### src/rtl/large_mult_seq_stream.sv
// Sequential digit-serial multiplier with valid/ready handshakes on both sides.
// Consumes DIGIT_WIDTH multiplier bits per cycle, optionally on two's-complement operands.
module large_mult_seq_stream #(
  parameter int IN0_WIDTH   = 64,
  parameter int IN1_WIDTH   = 64,
  parameter int DIGIT_WIDTH = 4
) (
  input  logic                           clk,
  input  logic                           rst,
  input  logic                           in_valid,
  output logic                           in_ready,
  input  logic [IN0_WIDTH-1:0]           in0,
  input  logic [IN1_WIDTH-1:0]           in1,
  input  logic                           signed_mode,
  output logic                           out_valid,
  input  logic                           out_ready,
  output logic [IN0_WIDTH+IN1_WIDTH-1:0] outp,
  output logic                           busy
);

  localparam int P  = IN0_WIDTH + IN1_WIDTH;
  localparam int N  = IN1_WIDTH / DIGIT_WIDTH;
  localparam int CW = $clog2(N + 1);
  localparam logic [CW-1:0] LAST_DIGIT = CW'(N - 1);

  if (IN1_WIDTH % DIGIT_WIDTH != 0) begin : g_param_check
    $error("large_mult_seq_stream: IN1_WIDTH must be a multiple of DIGIT_WIDTH");
  end

  typedef enum logic [1:0] {IDLE, BUSY, DONE} state_t;

  state_t                 state, state_next;
  logic [P-1:0]           mag0_sh;
  logic [IN1_WIDTH-1:0]   mag1;
  logic                   sign_r;
  logic [P-1:0]           acc;
  logic [CW-1:0]          cnt;

  logic                   neg0, neg1;
  logic [IN0_WIDTH-1:0]   abs0;
  logic [IN1_WIDTH-1:0]   abs1;
  logic [P-1:0]           partial;

  // Magnitudes are taken as unsigned, so the negated minimum value is exact.
  assign neg0    = signed_mode & in0[IN0_WIDTH-1];
  assign neg1    = signed_mode & in1[IN1_WIDTH-1];
  assign abs0    = neg0 ? -in0 : in0;
  assign abs1    = neg1 ? -in1 : in1;
  // The multiplicand is pre-shifted each cycle, which equals shifting by cnt*DIGIT_WIDTH.
  assign partial = mag0_sh * P'(mag1[DIGIT_WIDTH-1:0]);

  // NOTE: sequential state uses non-blocking assignments so every register
  // samples the pre-edge values, regardless of statement order.
  always_ff @(posedge clk) begin
    if (rst) state <= IDLE;
    else     state <= state_next;
  end

  // NOTE: every combinational output gets a default first, so no path can
  // leave a signal unassigned and infer a latch.
  always_comb begin
    state_next = state;
    unique case (state)
      IDLE: if (in_valid)             state_next = BUSY;
      BUSY: if (cnt == LAST_DIGIT)    state_next = DONE;
      DONE: if (out_ready)            state_next = IDLE;
      default:                        state_next = IDLE;
    endcase
  end

  // NOTE: datapath registers are cleared on reset as well, so an aborted
  // operation leaves no residue in the accumulator or latched operands.
  always_ff @(posedge clk) begin
    if (rst) begin
      mag0_sh <= '0;
      mag1    <= '0;
      sign_r  <= 1'b0;
      acc     <= '0;
      cnt     <= '0;
    end else begin
      unique case (state)
        IDLE: if (in_valid) begin
          mag0_sh <= P'(abs0);
          mag1    <= abs1;
          sign_r  <= neg0 ^ neg1;
          acc     <= '0;
          cnt     <= '0;
        end
        BUSY: begin
          acc     <= acc + partial;
          mag0_sh <= mag0_sh << DIGIT_WIDTH;
          mag1    <= mag1 >> DIGIT_WIDTH;
          cnt     <= cnt + CW'(1);
        end
        default: ;
      endcase
    end
  end

  assign in_ready  = (state == IDLE);
  assign out_valid = (state == DONE);
  assign busy      = (state != IDLE);
  assign outp      = (state == DONE) ? (sign_r ? -acc : acc) : '0;

endmodule

### config.mk
export PLATFORM = ihp-sg13g2
export DESIGN_NAME = large_mult_seq_stream
export DESIGN_NICKNAME = d
export VERILOG_FILES = /design/src/rtl/large_mult_seq_stream.sv
export SDC_FILE = /design/constraint.sdc
export NUM_CORES = 2
export LEC_CHECK = 0
export BUFFER_PORTS_ARGS = -buffer_cell sg13g2_buf_2
export CORE_MARGIN = 20
export CORE_UTILIZATION = 50
export CTS_CLUSTER_DIAMETER = 30
export DETAILED_ROUTE_END_ITERATION = 6
export HOLD_SLACK_MARGIN = 0.1
export PLACE_DENSITY_LB_ADDON = 0.12
export SLEW_MARGIN = 20
export SYNTH_ARGS = -nofsm -noshare
export SYNTH_HDL_FRONTEND = slang
export SYNTH_SLANG_ARGS = --single-unit
### constraint.sdc
create_clock -name clk -period 6.5 [get_ports clk]
set_input_delay 1.3 -clock clk [delete_from_list [all_inputs] [get_ports clk]]
set_output_delay 1.3 -clock clk [all_outputs]
set_load 0.005 [all_outputs]
### Word-level counts from Yosys, hierarchy flattened

Index checks and enable logic that the tools add are counted.

| operators by class | value |
|---|---|
| bitwise gates (word level) | 3 |
| muxes and demuxes | 16 |
| $mul | 1 |
| add/subtract/negate cells | 5 |
| equal/unequal tests | 6 |
| reductions and logical operators | 6 |

Operators with widths:

| cell | number |
|---|---|
| 128-bit 2-to-1 mux | 4 |
| 128-bit case mux with 2 select lines | 2 |
| 64-bit 2-to-1 mux | 3 |
| 128-bit adder | 1 |
| 128-bit by 4-bit multiplier with 128-bit output | 1 |
| 128-bit negation | 1 |
| 64-bit negation | 2 |
| 64-bit case mux with 2 select lines | 1 |
| 5-bit case mux with 2 select lines | 1 |
| 2-bit 2-to-1 mux | 3 |
| 2-bit case mux with 3 select lines | 1 |
| 5-bit by 1-bit adder with 5-bit output, second input constant | 1 |
| 5-bit by 4-bit == test with 1-bit output, second input constant | 1 |
| 5-bit 2-to-1 mux | 1 |
| 2-bit != test, second input constant | 2 |
| 2-bit AND reduction | 2 |
| 2-bit nonzero test | 2 |
| 3-bit AND reduction | 1 |
| 1-bit bitwise AND | 2 |
| 2-bit by 1-bit == test with 1-bit output, second input constant | 1 |
| 2-bit == test, second input constant | 1 |
| 2-bit zero test | 1 |
| 2-bit by 1-bit != test with 1-bit output, second input constant | 1 |
| 1-bit bitwise XOR | 1 |

| storage, ports and cells | value |
|---|---|
| input bits | 133 |
| word-level logic and storage cells | 43 |
| flip-flop bits (word level) | 328 |

### Longest topological paths before layout

| depth | value |
|---|---|
| depth in word-level cells | 4 |
| mapped depth | 37 |
| mapped depth without buffers | 23 |

### Least setup slack after synthesis

OpenSTA, ideal clock, no wires.

| path | value |
|---|---|
| path kind | register to output |
| from | register acc[1] |
| to | output port outp[127] |
| stages on the path, launching flop included | 38 |
| required time | 5.200 ns |
| path buffers | 14 |
| arrival time | 4.202 ns |
| slack | 0.998 ns |
| path through | dfrbpq_1 buf_8 or4_1 buf_2 nor4_2 nand4_1 buf_4 nor4_2 nand4_1 or4_1 buf_2 nand2b_2 nor4_2 nand2_2 or3_1 buf_2 or3_1 buf_4 [2 not listed] nand3_1 buf_4 nor3_2 buf_4 nand3b_1 buf_4 or3_1 buf_4 or3_1 buf_4 or3_1 or2_1 buf_4 or3_1 buf_4 o21ai_1 xor2_1 nor2_1 |

| on the way | value |
|---|---|
| cells in the longest elaborated chain, start to end | 3 |

RTL lines:

| what | line | text |
|---|---|---|
| start, declared | 36 | `logic [P-1:0] acc;` |
| start signal, assigned | 90 | `acc <= acc + partial;` |
| 128-bit negation | 103 | `assign outp = (state == DONE) ? (sign_r ? -acc : acc) : '0;` |
| 128-bit 2-to-1 mux (2 in a row) | 103 |  |
| end, declared | 17 | `output logic [IN0_WIDTH+IN1_WIDTH-1:0] outp,` |

No other way between the ends.

### Worst setup path in the final report

| path | value |
|---|---|
| from | register acc[1] |
| to | output port outp[121] |

The elaborated chain is that of the path after synthesis.

==> report_table.html <==
<table>
<tr><th>Metric</th><th>Value</th></tr>
<tr><th colspan="2">GRT</th></tr>
<tr><td>Pin count of the biggest net entering global routing</td><td>17</td></tr>
<tr><td>Most Used Layer, Global Route</td><td>Metal2</td></tr>
<tr><td>Metal2 Use GR</td><td>29.1%</td></tr>
<tr><td>Metal3 Resource Use GR</td><td>19.8%</td></tr>
<tr><td>Final global-route overflow total</td><td>0</td></tr>
<tr><td>Global-route wire length before repair</td><td>297 mm</td></tr>
<tr><td>Vias in the first global route</td><td>46000</td></tr>
<tr><td>Metal4 Usage GRT</td><td>less than 1%</td></tr>
<tr><td>GR Util All Layers</td><td>12.1%</td></tr>
<tr><td>Antenna violations before repair</td><td>2</td></tr>
<tr><th colspan="2">Flow run</th></tr>
<tr><td>Number of max-capacitance violations reported</td><td>0</td></tr>
<tr><th colspan="2">Layout</th></tr>
<tr><td>Ant diodes</td><td>0</td></tr>
<tr><td>Fraction of layout instances using a drive strength above 1</td><td>5.90%</td></tr>
<tr><td>Number of standard cells in the final layout excluding fillers</td><td>7777</td></tr>
<tr><td>Layout overhead on the synthesized area</td><td>10.6%</td></tr>
<tr><td>Nets</td><td>about 8000</td></tr>
<tr><th colspan="2">CTS</th></tr>
<tr><td>Clock Pin Slew Worst Setup and Hold Paths</td><td>20 ps</td></tr>
<tr><td>Clock latency on the worst-skew pair</td><td>360 ps</td></tr>
<tr><td>TritonCTS Buffers</td><td>121</td></tr>
<tr><td>Clock Root Buffer</td><td>sg13g2_buf_16</td></tr>
<tr><td>H-tree levels</td><td>4</td></tr>
<tr><td>Clock tree from TritonCTS</td><td>done</td></tr>
<tr><td>Clock sink total</td><td>328</td></tr>
<tr><td>Number of buffers on the longest clock path</td><td>3</td></tr>
<tr><th colspan="2">STA</th></tr>
<tr><td>Max frequency</td><td>159 MHz</td></tr>
<tr><td>Finish-stage setup viols</td><td>0</td></tr>
<tr><td>Slew @ Worst Pin</td><td>673 ps</td></tr>
<tr><td>Setup repair after global routing missed its margin</td><td>yes</td></tr>
<tr><td>Fin. Hold Viols</td><td>0</td></tr>
<tr><td>Max-slew violation count</td><td>0</td></tr>
<tr><td>Max-slew headroom</td><td>73.1%</td></tr>
<tr><td>Number of max-fanout violations in the final report</td><td>1</td></tr>
<tr><td>Worst setup skew after layout</td><td>18.0 ps</td></tr>
<tr><td>Clock period minus worst slack</td><td>6300 ps</td></tr>
<tr><td>Period utilisation layout</td><td>97.0%</td></tr>
<tr><th colspan="2">Placement</th></tr>
<tr><td>Global placer's final weighted congestion</td><td>0.534</td></tr>
<tr><td>DP Cell Count</td><td>7537</td></tr>
<tr><td>Quantity of I/O buffers inserted on ports</td><td>around 260</td></tr>
<tr><td>Detailed Place HPWL</td><td>159 mm</td></tr>
<tr><th colspan="2">Synth</th></tr>
<tr><td>Yosys Warn Count</td><td>1</td></tr>
<tr><td>Library cells used by synthesis</td><td>34</td></tr>
<tr><td>Cell accounting for the most synthesized area</td><td>sg13g2_dfrbpq_1</td></tr>
<tr><td>Area contributors post-synth</td><td>sg13g2_dfrbpq_1 19%, sg13g2_xnor2_1 14%, sg13g2_nand2_1 8.8%</td></tr>
<tr><td>Netlist area before placement</td><td>83000 sq um</td></tr>
<tr><td>Syn avg cell area</td><td>11.4 sq um</td></tr>
<tr><td>Synthesized instance count</td><td>7267</td></tr>
<tr><td>Area share of the leading cell type in the synthesized netlist</td><td>19.4%</td></tr>
<tr><td>Most used flip-flop cell after synthesis</td><td>sg13g2_dfrbpq_1</td></tr>
<tr><td>Register bit total from synthesis</td><td>~330</td></tr>
<tr><td>Leading post-synthesis cells by instance count</td><td>1001 x sg13g2_nand2_1, 827 x sg13g2_xnor2_1, 784 x sg13g2_nor2_1, 696 x sg13g2_buf_1, 663 x sg13g2_o21ai_1</td></tr>
<tr><td>Proportion of synthesized chip area in sequential cells</td><td>19.4%</td></tr>
<tr><td>Most used standard cell by instance count after synthesis</td><td>sg13g2_nand2_1</td></tr>
<tr><th colspan="2">Critical path</th></tr>
<tr><td>Slowest cell on the critical path</td><td>sg13g2_or4_1</td></tr>
<tr><td>Worst setup path category</td><td>reg -&gt; out</td></tr>
<tr><td>Sort of element at the start of the critical path</td><td>flip-flop</td></tr>
<tr><td>Critical path required time</td><td>approximately 5200 ps</td></tr>
<tr><td>Cell repeated most along the worst path</td><td>sg13g2_nor4_2</td></tr>
<tr><td>Worst-case register-to-register setup slack</td><td>920 ps</td></tr>
<tr><td>Worst path max stage delay</td><td>280 ps</td></tr>
<tr><td>Max Fanout on Critical Path</td><td>7</td></tr>
<tr><td>Arr. time, crit path</td><td>5000 ps</td></tr>
<tr><td>Element type at the critical path end</td><td>output pin</td></tr>
<tr><th colspan="2">Outcome</th></tr>
<tr><td>Outcome</td><td>finished with violations</td></tr>
<tr><td>Violations in the final reports</td><td>max-fanout violations</td></tr>
<tr><th colspan="2">Floorplan</th></tr>
<tr><td>Area of the die</td><td>200000 sq um</td></tr>
<tr><td>Initial cell density of the core</td><td>50.4%</td></tr>
<tr><td>Area of the core</td><td>165000 sq um</td></tr>
<tr><td>FP Rows</td><td>107</td></tr>
<tr><td>I/O pin count</td><td>~260</td></tr>
<tr><td>Width of the die</td><td>447 um</td></tr>
<tr><td>Die Span Y</td><td>447 um</td></tr>
<tr><td>N_taps</td><td>0</td></tr>
<tr><th colspan="2">Detailed routing</th></tr>
<tr><td>Number of vias per cell</td><td>6.10</td></tr>
<tr><td>Number of design-rule violations left by the first detailed-router iteration</td><td>2435</td></tr>
<tr><td>Number of detailed-route iterations in the first pass</td><td>5</td></tr>
<tr><td>Detailed-route via count</td><td>47400</td></tr>
<tr><td>Number of remaining DRC errors</td><td>0</td></tr>
<tr><td>Number of nets still failing antenna checks after routing</td><td>0</td></tr>
<tr><td>Total detailed-routing wirelength</td><td>192 mm</td></tr>
<tr><td>DR WL/cell</td><td>24.7 um</td></tr>
<tr><th colspan="2">Power</th></tr>
<tr><td>Static Leak</td><td>4950 nW</td></tr>
<tr><td>PD cells</td><td>90.4 nW/um^2</td></tr>
<tr><td>Maximum resistive drop on vdd</td><td>8.52 mV</td></tr>
<tr><td>PnR Total Power</td><td>8.29 mW</td></tr>
<tr><th colspan="2">Hold path</th></tr>
<tr><td>Worst min path class</td><td>reg -&gt; reg</td></tr>
</table>
==> state kept, by name, summed over array words and instances, names as in the netlist <==
signal,count
mag0_sh,128
state,2
mag1,64
acc,128
cnt,5
sign_r,1
==> layout by cell type (no fill, tap or decap), types with 23 or more instances in the layout <==
master,netlist,layout
sg13g2_nand2b_1,150,150
sg13g2_inv_1,259,296
sg13g2_buf_16,0,130
sg13g2_nand4_1,125,125
sg13g2_xor2_1,420,420
sg13g2_nand3_1,107,107
sg13g2_xnor2_1,827,827
sg13g2_nand2_1,1001,998
sg13g2_a21o_1,79,79
sg13g2_nor2b_1,99,99
sg13g2_nor3_1,146,146
sg13g2_nor4_1,36,36
sg13g2_or2_1,151,151
sg13g2_dfrbpq_1,328,324
sg13g2_nor2_1,784,784
sg13g2_or3_1,25,23
sg13g2_tiehi,1,328
sg13g2_a221oi_1,94,94
sg13g2_and2_1,174,174
sg13g2_buf_2,80,271
sg13g2_buf_1,696,531
sg13g2_a22oi_1,371,371
sg13g2_o21ai_1,663,663
sg13g2_or4_1,24,24
sg13g2_a21oi_1,518,518
==> logic make-up (layout without fill, tap and decap cells) <==
logic type	after synthesis	count (layout)	synth area share, %
AO/OA/AOI/OAI	1725	1725	20.6
AND/OR/NAND/NOR	2876	2876	28.5
flip-flops	328	328	19.4
XOR/XNOR	1247	1247	21.8
buffers and inverters	1084	1267	9.59
multiplexers	6	6	0.131
other	1	328	0.00875
==> worst paths after layout <==
kind,cells after the start,startpoint,end
setup / recovery,28,acc[1],outp[121]
hold / removal,2,mag1[61],mag1[61]
setup reg to reg,26,mag1[1],acc[123]
hold reg to reg,2,mag1[61],mag1[61]
==> power breakdown <==
part | switching, mW | internal (mW)
logic | 0.806 | 0.438
registers | 0.0655 | 2.85
clock network | 1.06 | 3.08
==> through the flow <==
| stage | hold slack (ps) | util (%) | setup TNS (ps) | instance area [sq um] | setup slack, ps |
|---|---|---|---|---|---|
| floorplan | 263 | - | 0 | 85400 | 998 |
| global placement | 282 | 51.6 | 0 | 84900 | 105 |
| detailed placement | 286 | 51.6 | 0 | 84900 | 39.3 |
| CTS | 272 | 55.6 | 0 | 91500 | 13.1 |
| global route | 297 | 55.8 | -1950 | 91800 | -280 |
| finish | 289 | 55.8 | 0 | 91800 | 198 |
==> routing by layer <==
layer   wire (um)  part of all wire, %  vias to the layer above
Metal1          -                    -                    24800
Metal2      97300                   51                    21400
Metal3      86300                   45                     1139
Metal4       8370                  4.4                        4
Metal5          7               0.0036                        -
==> area by class of cell <==
class                   instances  area [sq um]
multi-input cells            5854         59000
tie cells                     328          2380
flip-flops and latches        328         16100
inverters                     259          1410
repair buffers                804          6340
clock buffers                 144          6230
fillers                      9839         72800
clock inverters                60           376
==> critical path: cells and delay by family, from the launching register on <==
family	cells	cell delay, ps
AND/OR/NAND/NOR	21	3680
XOR/XNOR	1	130
AO/OA/AOI/OAI	1	100
buffers and inverters	5	530
flip-flops	1	190
==> timing repair <==
item,4_1_cts,5_1_grt
setup endpoints to repair,11,9
hold buffers,0,0
resized for setup,1,8
setup buffers,5,31
pin swaps,4,20
(Power assumes the default switching activity.)
